## config.mk

```make
export PLATFORM = ihp-sg13g2
export DESIGN_NAME = alu_seq8
export DESIGN_NICKNAME = d
export VERILOG_FILES = /design/src/rtl/alu_seq8.sv
export SDC_FILE = /design/constraint.sdc
export NUM_CORES = 1
export LEC_CHECK = 0
export ABC_CLOCK_PERIOD_IN_PS = 1200
export BUFFER_PORTS_ARGS = -buffer_cell sg13g2_buf_2
export CORE_MARGIN = 25
export CORE_UTILIZATION = 35
export CTS_CLUSTER_SIZE = 4
export DETAILED_ROUTE_END_ITERATION = 8
export MAX_ROUTING_LAYER = Metal4
export SKIP_LAST_GASP = 1
export SLEW_MARGIN = 20
export SYNTH_ARGS = -nofsm -noshare
export SYNTH_HDL_FRONTEND = slang
export SYNTH_SLANG_ARGS = --single-unit
```

## constraint.sdc

```tcl
create_clock -name clk -period 1.2 [get_ports clk]
set_input_delay 0 -clock clk [delete_from_list [all_inputs] [get_ports clk]]
set_output_delay 0 -clock clk [all_outputs]
set_load 0.005 [all_outputs]
```

## src/rtl/alu_seq8.sv

```systemverilog
// alu_seq8: sequential 8-bit ALU controller with register file.
// Optional zero flag: define ALU_SEQ8_ZERO_FLAG_EN.
//
// Ports:
//   clk, rst            clock, synchronous active-high reset
//   instr_*             instruction offer (valid/ready handshake)
//   alu_a/b/sel/c_in    registered operands to the external ALU
//   alu_y, alu_c        combinational result/carry from the ALU
//   res_valid/data/rd   one-cycle writeback strobe and payload
//   carry_flag          carry status
//   zero_flag           zero status (constant 0 unless macro)
//   illegal_op          one-cycle pulse on an unknown opcode
//   dbg_addr, dbg_data  combinational register-file read
module alu_seq8 #(
  parameter int RA_W = 2
) (
  input  logic            clk,
  input  logic            rst,
  input  logic            instr_valid,
  output logic            instr_ready,
  input  logic [3:0]      instr_op,
  input  logic [RA_W-1:0] instr_rd,
  input  logic [RA_W-1:0] instr_rs1,
  input  logic [RA_W-1:0] instr_rs2,
  input  logic            instr_imm_en,
  input  logic [7:0]      instr_imm,
  input  logic            instr_use_c,
  output logic [7:0]      alu_a,
  output logic [7:0]      alu_b,
  output logic [3:0]      alu_sel,
  output logic            alu_c_in,
  input  logic [7:0]      alu_y,
  input  logic            alu_c,
  output logic            res_valid,
  output logic [7:0]      res_data,
  output logic [RA_W-1:0] res_rd,
  output logic            carry_flag,
  output logic            zero_flag,
  output logic            illegal_op,
  input  logic [RA_W-1:0] dbg_addr,
  output logic [7:0]      dbg_data
);

  localparam int NREG = 1 << RA_W;

  localparam logic [3:0] OP_ADD = 4'b0000;
  localparam logic [3:0] OP_SUB = 4'b0001;
  localparam logic [3:0] OP_MAX = 4'b1000;

  typedef enum logic [1:0] {
    IDLE,
    EXEC,
    WB
  } state_t;

  state_t state;

  logic [7:0]      regs [NREG];
  logic [RA_W-1:0] rd_q;
  logic            res_c;
  logic            legal;
  logic            arith;

  // alu_sel is held from acceptance through WB, so it
  // classifies the instruction in flight.
  assign legal = alu_sel <= OP_MAX;
  assign arith = (alu_sel == OP_ADD) || (alu_sel == OP_SUB);

  assign instr_ready = state == IDLE;
  assign dbg_data    = regs[dbg_addr];

  always_ff @(posedge clk) begin
    if (rst) begin
      state      <= IDLE;
      for (int i = 0; i < NREG; i++) regs[i] <= '0;
      alu_a      <= '0;
      alu_b      <= '0;
      alu_sel    <= '0;
      alu_c_in   <= 1'b0;
      rd_q       <= '0;
      res_c      <= 1'b0;
      res_valid  <= 1'b0;
      res_data   <= '0;
      res_rd     <= '0;
      carry_flag <= 1'b0;
      illegal_op <= 1'b0;
    end else begin
      res_valid  <= 1'b0;
      illegal_op <= 1'b0;
      unique case (state)
        IDLE: begin
          if (instr_valid) begin
            alu_a   <= regs[instr_rs1];
            alu_b   <= instr_imm_en ? instr_imm
                                    : regs[instr_rs2];
            alu_sel <= instr_op;
            // SUB is a + ~b + 1 inside the ALU
            alu_c_in <= (instr_op == OP_ADD) ?
                        (instr_use_c & carry_flag) :
                        (instr_op == OP_SUB);
            rd_q  <= instr_rd;
            state <= EXEC;
          end
        end
        EXEC: begin
          res_data   <= alu_y;
          res_c      <= alu_c;
          res_rd     <= rd_q;
          res_valid  <= legal;
          illegal_op <= ~legal;
          state      <= WB;
        end
        WB: begin
          if (legal) begin
            regs[res_rd] <= res_data;
            if (arith) carry_flag <= res_c;
          end
          state <= IDLE;
        end
        default: state <= IDLE;
      endcase
    end
  end

`ifdef ALU_SEQ8_ZERO_FLAG_EN
  always_ff @(posedge clk) begin
    if (rst) begin
      zero_flag <= 1'b0;
    end else if (state == WB && legal) begin
      zero_flag <= res_data == 8'h00;
    end
  end
`else
  assign zero_flag = 1'b0;
`endif

endmodule

```

==> qor.txt, run 1 <==
outcome - finished with violations
failing checks - fanout limit
count leader, synth - dfrbpq_1
HP Class - in2reg
Synth top area share - 0.516
MaxCap Viol Count - 0
Starting Density - 0.358
worst vdd ir - 0.00530 V
clock share of power - 0.313
CTS max path bufs - 2
setup_tns - 0 ns
Metal4 wire len - 184 µm
library cells used by synthesis - 21
clk root buf - buf_4
IO buf count - 76
Total Routing Usage GR - 0.0758
DR pass1 iterations - 4
required time of the worst setup path - 1.41 ns
PwrDens - 605 nW/µm²
total of fill cells in the finished design - 1,109
top_reg_cell synth - dfrbpq_1
number of DRC markers in iteration 0 - 126
clock buffer count from CTS - 17
Lkg Pwr - 666 nW
crit start category - flip-flop
share of layout cells above drive strength 1 - 0.187
part of the cycle the worst path needs - 0.944
max-slew violation count - 0
Worst EP arrival - 1.34 ns
CTS clk-pin slew, worst paths - 0.03 ns
Metal2 Wirelength - 7620 µm
Antenna Nets Post-Route - 0
Critical Setup Path Class - reg2reg
NumNets Final - 578
first-pass GRT wire length - 22,100 µm
Ys Warns - 1
synthesized area - 6740 µm²
row cnt - 36
CP peak stage delay - 0.39 ns
core area - 18,800 µm²
top post-synthesis cells by count - dfrbpq_1 (71), nand2_1 (54), mux2_1 (49)
n_diodes - 0
RSZ-0062 raised after global routing - true
Worst-Skew Late Latency - 0.34 ns
TritonCTS Sinks - 71
largest net degree at the start of global routing - 17
H-tree levels - 4
number of remaining DRC errors - 0
Worst Setup End Kind - flip-flop
Final setup viols - 0
worst slew margin relative to its limit - 0.856
io pins - 78
Tightest Pin Transition - 0.362 ns
Synth area leader - dfrbpq_1
CP max-delay cell - dlygate4sd3_1
Metal3 wire length - 6290 µm
GRT overflow - 0
vias in the first global route - 3,240
area delta synth->final - 32.3%
Combinational Power Share - 0.077
CTS tree - built
Via-to-Cell Ratio - 5.43
Synth area leaders - dfrbpq_1 (52%), mux2_1 (13%), mux4_1 (9.0%), nand2_1 (5.8%), nor2b_1 (5.8%)
sequential share of power - 0.610
CP cell instances - nor2_1 > and2_2 > nand2_1 > dlygate4sd3_1 > a21oi_1
DIE HEIGHT - 189 µm
cells after synthesis - 341
max-fanout violation count - 1
GPL Wtd Cong - 0.627
die width - 189 µm
vias post-DR - 2,991
Worst Clk Skew - 0.00579 ns
Sw Share - 0.162
internal power - 4.52 mW
die area - 35,600 µm²
Switch Pwr - 873 µW
Hold Vio Cnt, Final - 0
Tapcell Cnt - 0
Tmin final - 1.13 ns
hpwl dp - 11,300 µm
antenna violations before repair - 0
Post-Route WL - 14,100 µm
syn_area_per_cell - 19.8 µm²
total power - 5.39 mW
#FFs+latches synth - 71
f_max - 0.883 GHz
CP max FO - 7
wire length per cell - 25.6 µm
sequential area share after synthesis - 0.516
flip-flops by register name (all words and copies together) (netlist names), 2 cells and up:
register  cells
regs         32
alu_a         8
alu_b         8
res_data      8
alu_sel       4
rd_q          2
res_rd        2
state         2
metal layers:
metal	vias up	part of all wire	track usage
Metal5	-	0	-
Metal4	0	0.013	0
Metal3	34	0.45	0.0867
Metal2	1352	0.54	0.137
Metal1	1605	-	-
final cells by class:
| type | count | area, µm² | share of cell area |
|---|---|---|---|
| tie cells | 72 | 523 | 0.0586 |
| clock inverters | 9 | 49.0 | 0.00550 |
| flip-flops and latches | 71 | 3480 | 0.390 |
| multi-input cells | 229 | 2950 | 0.331 |
| clock buffers | 17 | 392 | 0.0440 |
| inverters | 11 | 59.9 | 0.00672 |
| repair buffers | 142 | 1460 | 0.164 |
critical path, delay by kind of cell (launching register included):
kind / cells / cell delay [ns]
AO/OA/AOI/OAI: 1 / 0.06
AND/OR/NAND/NOR: 3 / 0.35
buffers and inverters: 1 / 0.39
flip-flops: 1 / 0.20
logic make-up after synthesis:
kind of cell / synth area share
and+or+nand+nor: 0.137
DFF: 0.516
muxes: 0.222
AOI/OAI and AO/OA: 0.0786
buffers and inverters: 0.0439
other: 0.00215
worst paths after layout:
check,from,endpoint,slack (ns),cells past startpoint
worst min register to register,alu_a[0],alu_a[0],0.30,2
worst min-delay path,instr_rs2[1],alu_b[7],0.04,4
worst max-delay path,state[0],alu_c_in,0.07,5
worst max register to register,state[0],alu_c_in,0.07,5
what timing repair did:
item | in CTS | in global routing
setup buffers | 2 | 4
hold buffers | 29 | 0
gates resized for setup | 0 | 2
endpoints found under the setup margin | 15 | 6
pin swaps | 1 | 1
endpoints found under the hold margin | 25 | 0
gates cloned | 0 | 0
power groups by stage:
stage / Clock, mW / Sequential [mW] / Combinational, mW
3_5_place_dp: 0 / 3.32 / 0.352
3_3_place_gp: 0 / 3.32 / 0.351
2_1_floorplan: 0 / 3.32 / 0.226
5_1_grt: 1.82 / 3.29 / 0.456
6_report: 1.69 / 3.29 / 0.415
4_1_cts: 1.72 / 3.29 / 0.411
through the flow:
| step | instance area, µm² | instances | setup slack, ns | utilization | hold slack [ns] |
|---|---|---|---|---|---|
| 3_5_place_dp | 7940 | 490 | 0.00229 | 0.422 | 0.162 |
| 3_3_place_gp | 7940 | 490 | 0.0241 | 0.422 | 0.162 |
| 4_1_cts | 8870 | 547 | 0.0315 | 0.472 | 0.0302 |
| 5_1_grt | 8910 | 551 | -0.00577 | 0.474 | 0.0314 |
| 2_1_floorplan | 7240 | 411 | 0.205 | - | 0.106 |
| 6_report | 8910 | 551 | 0.0671 | 0.474 | 0.0395 |
layout by cell type (no fill, tap or decap):
| cell type | synthesis | final |
|---|---|---|
| buf_2 | 2 | 83 |
| dfrbpq_1 | 71 | 71 |
| tiehi | 1 | 71 |
| nand2_1 | 54 | 54 |
| mux2_1 | 49 | 49 |
| nor2b_1 | 43 | 43 |
| a21oi_1 | 35 | 35 |
| dlygate4sd3_1 | 0 | 29 |
| buf_1 | 22 | 28 |
| inv_1 | 11 | 20 |
| mux4_1 | 16 | 16 |
| buf_8 | 0 | 16 |
| a22oi_1 | 8 | 8 |
| a221oi_1 | 8 | 8 |
| nor2_1 | 5 | 5 |
| nand4_1 | 4 | 4 |
| buf_4 | 4 | 3 |
| nor4_1 | 2 | 2 |
| or2_1 | 1 | 1 |
| o21ai_1 | 1 | 1 |
| and2_2 | 0 | 1 |
| and2_1 | 2 | 1 |
| nor3_1 | 1 | 1 |
| tielo | 1 | 1 |
(Power assumes the default switching activity.)
==> run 2: changes to the inputs <==
--- a/config.mk
+++ b/config.mk
@@ -12,7 +12,6 @@
 export CTS_CLUSTER_SIZE = 4
 export DETAILED_ROUTE_END_ITERATION = 8
 export MAX_ROUTING_LAYER = Metal4
-export SKIP_LAST_GASP = 1
 export SLEW_MARGIN = 20
 export SYNTH_ARGS = -nofsm -noshare
 export SYNTH_HDL_FRONTEND = slang
==> constraint.sdc (replaced) <==
create_clock -name clk -period 1.2 [get_ports clk]
set_input_delay 0 -clock clk [delete_from_list [all_inputs] [get_ports clk]]
set_output_delay 0 -clock clk [all_outputs]
set_load 0.05 [all_outputs]
==> run 2 against run 1 <==
  * The flow still finishes with violations (fanout limit)
  * Critical path depth rose by 1
  * Total power up 1.4%
  * Flip-flop and latch count unchanged
  * Final cell count shrank 0.18%
  * Clock-buffer cell count unchanged
==> qor.txt, run 2 (same netlist as run 1, synthesis figures left out) <==
Total Routing Usage GR - 0.0759 (was 0.0758)
outcome - finished with violations (unchanged)
fin util - 0.473 (was 0.474)
GPL Wtd Cong - 0.638 (was 0.627)
Critical path buffers and inverters - 2 (was 1)
vias in the first global route - 3,233 (was 3,240)
Critical Setup Path Class - reg2reg (unchanged)
total of fill cells in the finished design - 1,106 (was 1,109)
worst slew margin relative to its limit - 0.859 (was 0.856)
Switch Pwr - 944 µW (was 873 µW)
Hold Vio Cnt, Final - 0 (unchanged)
DR pass1 iterations - 4 (unchanged)
clk root buf - buf_4 (unchanged)
Lkg Pwr - 670 nW (was 666 nW)
Worst Clk Skew - 0.00347 ns (was 0.00579 ns)
Post-Route WL - 14,400 µm (was 14,100 µm)
MaxCap Viol Count - 0 (unchanged)
flop2flop setup slack - 0.07 ns (about the same)
area delta synth->final - 32.2% (was 32.3%)
required time of the worst setup path - 1.42 ns (was 1.41 ns)
vias post-DR - 3,007 (was 2,991)
Worst EP arrival - 1.35 ns (was 1.34 ns)
CP peak stage delay - 0.19 ns (was 0.39 ns)
CTS tree - built (unchanged)
hpwl dp - 11,200 µm (was 11,300 µm)
Via-to-Cell Ratio - 5.47 (was 5.43)
commonest non-fill, non-tap cells in the layout - buf_2 (86), dfrbpq_1 (71), tiehi (71), nand2_1 (54), mux2_1 (49) (was buf_2 (83), dfrbpq_1 (71), tiehi (71), nand2_1 (54), mux2_1 (49))
CTS clk-pin slew, worst paths - 0.03 ns (about the same)
f_max - 0.887 GHz (was 0.883 GHz)
CP max FO - 8 (was 7)
internal power - 4.52 mW (about the same)
worst r2r dst - regs[2][1] (was alu_c_in)
launch point of the worst reg-to-reg path - alu_sel[1] (was state[0])
pre-CTS setup slack - 0.0307 ns (was 0.00229 ns)
DIE HEIGHT - 189 µm (unchanged)
Tapcell Cnt - 0 (unchanged)
number of DRC markers in iteration 0 - 167 (was 126)
die area - 35,600 µm² (unchanged)
share of layout cells above drive strength 1 - 0.191 (was 0.187)
CP most frequent cell - buf_2
Tmin final - 1.13 ns (about the same)
HP Class - in2reg (unchanged)
Starting Density - 0.358 (unchanged)
clock buffer count from CTS - 17 (unchanged)
sequential share of power - 0.602 (was 0.610)
Worst-Skew Late Latency - 0.33 ns (was 0.34 ns)
Worst Setup End Kind - flip-flop (unchanged)
PwrDens - 614 nW/µm² (was 605 nW/µm²)
core area - 18,800 µm² (unchanged)
Tightest Pin Transition - 0.354 ns (was 0.362 ns)
CP max-delay cell - dfrbpq_1 (was dlygate4sd3_1)
launch point of the worst path - alu_sel[1] (was state[0])
setup ws final - 0.0720 ns (was 0.0671 ns)
max-slew violation count - 0 (unchanged)
Top delay family on crit path - buffers and inverters (unchanged)
TritonCTS Sinks - 71 (unchanged)
antenna violations before repair - 0 (unchanged)
max-fanout violation count - 1 (unchanged)
GRT overflow - 0 (unchanged)
n_diodes - 0 (unchanged)
clock share of power - 0.307 (was 0.313)
commonest non-fill, non-tap cell in the layout - buf_2 (unchanged)
part of the cycle the worst path needs - 0.940 (was 0.944)
Biggest register - regs (unchanged)
die width - 189 µm (unchanged)
Worst R2R Path Depth - 6 (was 5)
Sw Share - 0.173 (was 0.162)
wire length per cell - 26.2 µm (was 25.6 µm)
number of remaining DRC errors - 0 (unchanged)
Antenna Nets Post-Route - 0 (unchanged)
crit start category - flip-flop (unchanged)
io pins - 78 (unchanged)
Final setup viols - 0 (unchanged)
failing checks - fanout limit (unchanged)
WP depth - 6 (was 5)
end point of the critical path - regs[2][1] (was alu_c_in)
row cnt - 36 (unchanged)
Combinational Power Share - 0.091 (was 0.077)
IO buf count - 76 (unchanged)
Largest register FFs - 32 (unchanged)
CTS max path bufs - 2 (unchanged)
first-pass GRT wire length - 22,000 µm (was 22,100 µm)
CP cell instances - or2_1 > o21ai_1 > buf_2 > nand4_1 > buf_2 > mux2_1 (was nor2_1 > and2_2 > nand2_1 > dlygate4sd3_1 > a21oi_1)
worst vdd ir - 0.00860 V (was 0.00530 V)
largest net degree at the start of global routing - 17 (unchanged)
H-tree levels - 4 (unchanged)
NumNets Final - 577 (was 578)
[run 2: cell types whose count changed in the layout (fill, tap and decap cells not counted), sizes merged]
cell         change
buf              -2
dlygate4sd3      +1
[run 2: layout make-up]
type,instances,area (µm²),share of cell area
Timing Repair Buffer,141,1450,0.163
Inverter,11,59.9,0.00672
Clock inverter,9,49.0,0.00550
Multi-Input combinational cell,229,2950,0.332
Tie cell,72,523,0.0587
Clock buffer,17,392,0.0440
Sequential cell,71,3480,0.391
[run 2: what timing repair did]
action	4_1_cts	5_1_grt
hold buffers	30	0
endpoints found under the setup margin	0	33
resized for setup	0	1
setup buffers	0	7
hold endpoints to repair	25	0
[run 2: power by group through the flow]
stage	clock network (mW)	logic [mW]	registers (mW)
floorplan	0	0.235	3.39
global placement	0	0.425	3.32
detailed placement	0	0.428	3.32
CTS	1.71	0.487	3.29
global route	1.81	0.540	3.29
finish	1.68	0.499	3.29
[run 2: worst min-delay path by stage]
stage            startpoint          end  slack [ns]  cells past startpoint
4_1_cts        instr_rs2[0]     alu_b[0]        0.02                      4
3_5_place_dp       alu_y[0]  res_data[0]        0.18                      3
3_3_place_gp       alu_y[0]  res_data[0]        0.18                      3
2_1_floorplan   instr_op[0]   alu_sel[0]        0.11                      2
5_1_grt        instr_rs1[1]     alu_a[6]        0.05                      4
6_report       instr_rs2[0]     alu_b[0]        0.04                      4
[run 2: metal layers]
metal	part of all wire	global-route usage	wire length [µm]	vias up
Metal1	-	-	-	1607
Metal2	0.55	0.137	7970	1357
Metal3	0.43	0.0871	6260	43
Metal4	0.012	0	170	0
Metal5	0	-	0	-
[run 2: stage by stage]
stage	total power [mW]	std cells	hold WS, ns	area (µm²)	TNS (ns)
after floorplan	3.62	411	0.106	7250	0
after global placement	3.75	487	0.175	7920	0
after detailed placement	3.75	487	0.177	7920	0
final	5.47	550	0.0402	8910	0
after CTS	5.49	543	0.0226	8850	0
after global routing	5.65	550	0.0462	8910	-0.135
[run 2: tightest hold or removal path: stages]
cell and delay [ns]:
buf_2 0.08, mux2_1 0.13, a22oi_1 0.06, a221oi_1 0.07
==> run 3: changes to the inputs <==
--- a/config.mk
+++ b/config.mk
@@ -6,13 +6,12 @@
 export NUM_CORES = 1
 export LEC_CHECK = 0
 export ABC_CLOCK_PERIOD_IN_PS = 1200
-export BUFFER_PORTS_ARGS = -buffer_cell sg13g2_buf_2
+export BUFFER_PORTS_ARGS = -buffer_cell sg13g2_buf_4
 export CORE_MARGIN = 25
-export CORE_UTILIZATION = 35
+export CORE_UTILIZATION = 33
 export CTS_CLUSTER_SIZE = 4
 export DETAILED_ROUTE_END_ITERATION = 8
 export MAX_ROUTING_LAYER = Metal4
-export SLEW_MARGIN = 20
 export SYNTH_ARGS = -nofsm -noshare
 export SYNTH_HDL_FRONTEND = slang
 export SYNTH_SLANG_ARGS = --single-unit
==> run 3 against run 2 <==
  * Die area up 4.4%
  * Flip-flop and latch count unchanged
  * Critical path type unchanged
  * Via count shrank 3.4%
  * Largest power group unchanged
  * Setup slack improved by 0.028 ns
  * Combinational power is 6.8% higher
  * Clock skew up 0.0034 ns
  * Clock power is 69% higher
  * Final cell count shrank 1.6%
  * Sequential power about the same
  * Total power is 22% higher
  * The flow still finishes with violations (fanout limit)
  * Clock-buffer cell count is the same
  * Global-route usage is 0.17 points higher
==> qor.txt, run 3 (same netlist as run 1, synthesis figures left out) <==
outcome - finished with violations (unchanged)
failing checks - fanout limit (unchanged)
vias post-DR - 2,905 (was 3,007)
Final setup viols - 0 (unchanged)
Lkg Pwr - 715 nW (was 670 nW)
max-slew violation count - 0 (unchanged)
Worst Setup End Kind - flip-flop (unchanged)
Tightest Pin Transition - 0.339 ns (was 0.354 ns)
Worst Clk Skew - 0.00690 ns (was 0.00347 ns)
GPL Wtd Cong - 0.654 (was 0.638)
Tmin final - 1.10 ns (was 1.13 ns)
required time of the worst setup path - 1.37 ns (was 1.42 ns)
RSZ-0062 raised after global routing - false
core area - 19,900 µm² (was 18,800 µm²)
clock buffer count from CTS - 17 (unchanged)
Tapcell Cnt - 0 (unchanged)
DIE HEIGHT - 193 µm (was 189 µm)
largest net degree at the start of global routing - 17 (unchanged)
Via-to-Cell Ratio - 5.37 (was 5.47)
pre-CTS setup slack - 0.0313 ns (was 0.0307 ns)
Hold Vio Cnt, Final - 0 (unchanged)
CP cell instances - or2_1 > o21ai_1 > buf_2 > nand4_1 > buf_2 > mux2_1 (unchanged)
HP Class - in2reg (unchanged)
non-filler instance count after layout - 541 (was 550)
first-pass GRT wire length - 22,900 µm (was 22,000 µm)
TritonCTS Sinks - 71 (unchanged)
PwrDens - 695 nW/µm² (was 614 nW/µm²)
setup ws final - 0.0997 ns (was 0.0720 ns)
worst vdd ir - 0.0122 V (was 0.00860 V)
CTS tree - built (unchanged)
H-tree levels - 4 (unchanged)
vias in the first global route - 3,316 (was 3,233)
share of layout cells above drive strength 1 - 0.198 (was 0.191)
Combinational Power Share - 0.080 (was 0.091)
number of DRC markers in iteration 0 - 143 (was 167)
CTS max path bufs - 2 (unchanged)
antenna violations before repair - 0 (unchanged)
Worst R2R Path Depth - 6 (unchanged)
WHS Endpoint - alu_b[6] (was alu_b[0])
flop2flop setup slack - 0.1 ns (was 0.07 ns)
launch point of the worst reg-to-reg path - alu_sel[1] (unchanged)
row cnt - 37 (was 36)
hold path depth - 3 (was 4)
clock share of power - 0.426 (was 0.307)
CP peak stage delay - 0.19 ns (about the same)
Worst EP arrival - 1.27 ns (was 1.35 ns)
CP max FO - 8 (unchanged)
min-delay src - instr_valid (was instr_rs2[0])
Worst-Skew Late Latency - 0.29 ns (was 0.33 ns)
Biggest register - regs (unchanged)
worst r2r dst - regs[3][1] (was regs[2][1])
area delta synth->final - 42.4% (was 32.2%)
part of the cycle the worst path needs - 0.917 (was 0.940)
Antenna Nets Post-Route - 0 (unchanged)
CTS clk-pin slew, worst paths - 0.03 ns (about the same)
sequential share of power - 0.494 (was 0.602)
wire length per cell - 27.0 µm (was 26.2 µm)
die width - 193 µm (was 189 µm)
Post-Route WL - 14,600 µm (was 14,400 µm)
die area - 37,200 µm² (was 35,600 µm²)
commonest non-fill, non-tap cells in the layout - buf_4 (77), dfrbpq_1 (71), tiehi (71), nand2_1 (54), mux2_1 (49) (was buf_2 (86), dfrbpq_1 (71), tiehi (71), nand2_1 (54), mux2_1 (49))
internal power - 5.55 mW (was 4.52 mW)
WHS - 0.0293 ns (was 0.0402 ns)
io pins - 78 (unchanged)
hpwl dp - 11,700 µm (was 11,200 µm)
dpl cells - 489 (was 487)
Largest register FFs - 32 (unchanged)
number of remaining DRC errors - 0 (unchanged)
DR pass1 iterations - 4 (unchanged)
setup_tns - 0 ns (unchanged)
# resized after CTS - 0 (unchanged)
MaxCap Viol Count - 0 (unchanged)
Total Routing Usage GR - 0.0776 (was 0.0759)
Critical Setup Path Class - reg2reg (unchanged)
commonest non-fill, non-tap cell in the layout - buf_4 (was buf_2)
max-fanout violation count - 1 (unchanged)
NumNets Final - 568 (was 577)
Starting Density - 0.339 (was 0.358)
IO buf count - 76 (unchanged)
crit start category - flip-flop (unchanged)
Switch Pwr - 1.12 mW (was 944 µW)
clk root buf - buf_8 (was buf_4)
worst slew margin relative to its limit - 0.865 (was 0.859)
n_diodes - 0 (unchanged)
GRT overflow - 0 (unchanged)
CP max-delay cell - dfrbpq_1 (unchanged)
f_max - 0.909 GHz (was 0.887 GHz)
CP most frequent cell - buf_2 (unchanged)
Sw Share - 0.168 (was 0.173)
[run 3: changes by cell type in the layout (fill, tap and decap cells not counted), moves of 5 or more]
| cell | delta |
|---|---|
| buf_8 | -14 |
| buf_1 | -7 |
| buf_16 | +16 |
| dlygate4sd3_1 | -5 |
| buf_4 | +76 |
| buf_2 | -75 |
[run 3: how the worst max path moves through the flow]
| stage | startpoint | endpoint | slack [ns] | cells after the start |
|---|---|---|---|---|
| 2_1_floorplan | alu_sel[1] | regs[2][0] | 0.05 | 5 |
| 3_3_place_gp | alu_sel[1] | regs[0][0] | 0.06 | 5 |
| 3_5_place_dp | alu_sel[1] | regs[1][5] | 0.03 | 5 |
| 4_1_cts | alu_sel[1] | regs[0][7] | 0.02 | 5 |
| 5_1_grt | alu_sel[1] | regs[0][7] | 0.04 | 6 |
| 6_report | alu_sel[1] | regs[3][1] | 0.1 | 6 |
[run 3: critical path, delay by kind of cell (launching register included)]
family / cells / cell delay [ns]
buffers and inverters: 2 / 0.29
AND/OR/NAND/NOR: 2 / 0.25
flip-flops: 1 / 0.19
multiplexers: 1 / 0.16
AO/OA/AOI/OAI: 1 / 0.10
[run 3: power groups by stage]
stage | combinational, mW | clock (mW) | sequential (mW)
floorplan | 0.235 | 0 | 3.39
global placement | 0.477 | 0 | 3.32
detailed placement | 0.481 | 0 | 3.33
CTS | 0.533 | 2.89 | 3.30
global route | 0.576 | 2.99 | 3.30
finish | 0.533 | 2.84 | 3.30
[run 3: layout make-up]
| cell class | instances | area (µm²) |
|---|---|---|
| Fill cell | 1121 | 10300 |
| Inverter | 11 | 59.9 |
| Sequential cell | 71 | 3480 |
| Tie cell | 72 | 523 |
| Timing Repair Buffer | 132 | 1780 |
| Multi-Input combinational cell | 229 | 2950 |
| Clock buffer | 17 | 749 |
| Clock inverter | 9 | 49.0 |
[run 3: repair_timing]
action / 4_1_cts / 5_1_grt
setup buffers: 0 / 1
endpoints found under the hold margin: 24 / 0
endpoints found under the setup margin: 0 / 32
hold buffers: 25 / 0
[run 3: metal layers]
layer   routed length [µm]  vias up  global-route usage
Metal1                   -     1585                   -
Metal2                7930     1290               0.138
Metal3                6610       30              0.0912
Metal4                  88        0                   0
Metal5                   0        -                   -
[run 3: metrics by stage]
step,util,cell area [µm²],power (mW)
after floorplan,-,7250,3.62
after global placement,0.421,8380,3.80
after detailed placement,0.421,8380,3.81
after CTS,0.482,9580,6.72
after global routing,0.483,9590,6.87
final,0.483,9590,6.67
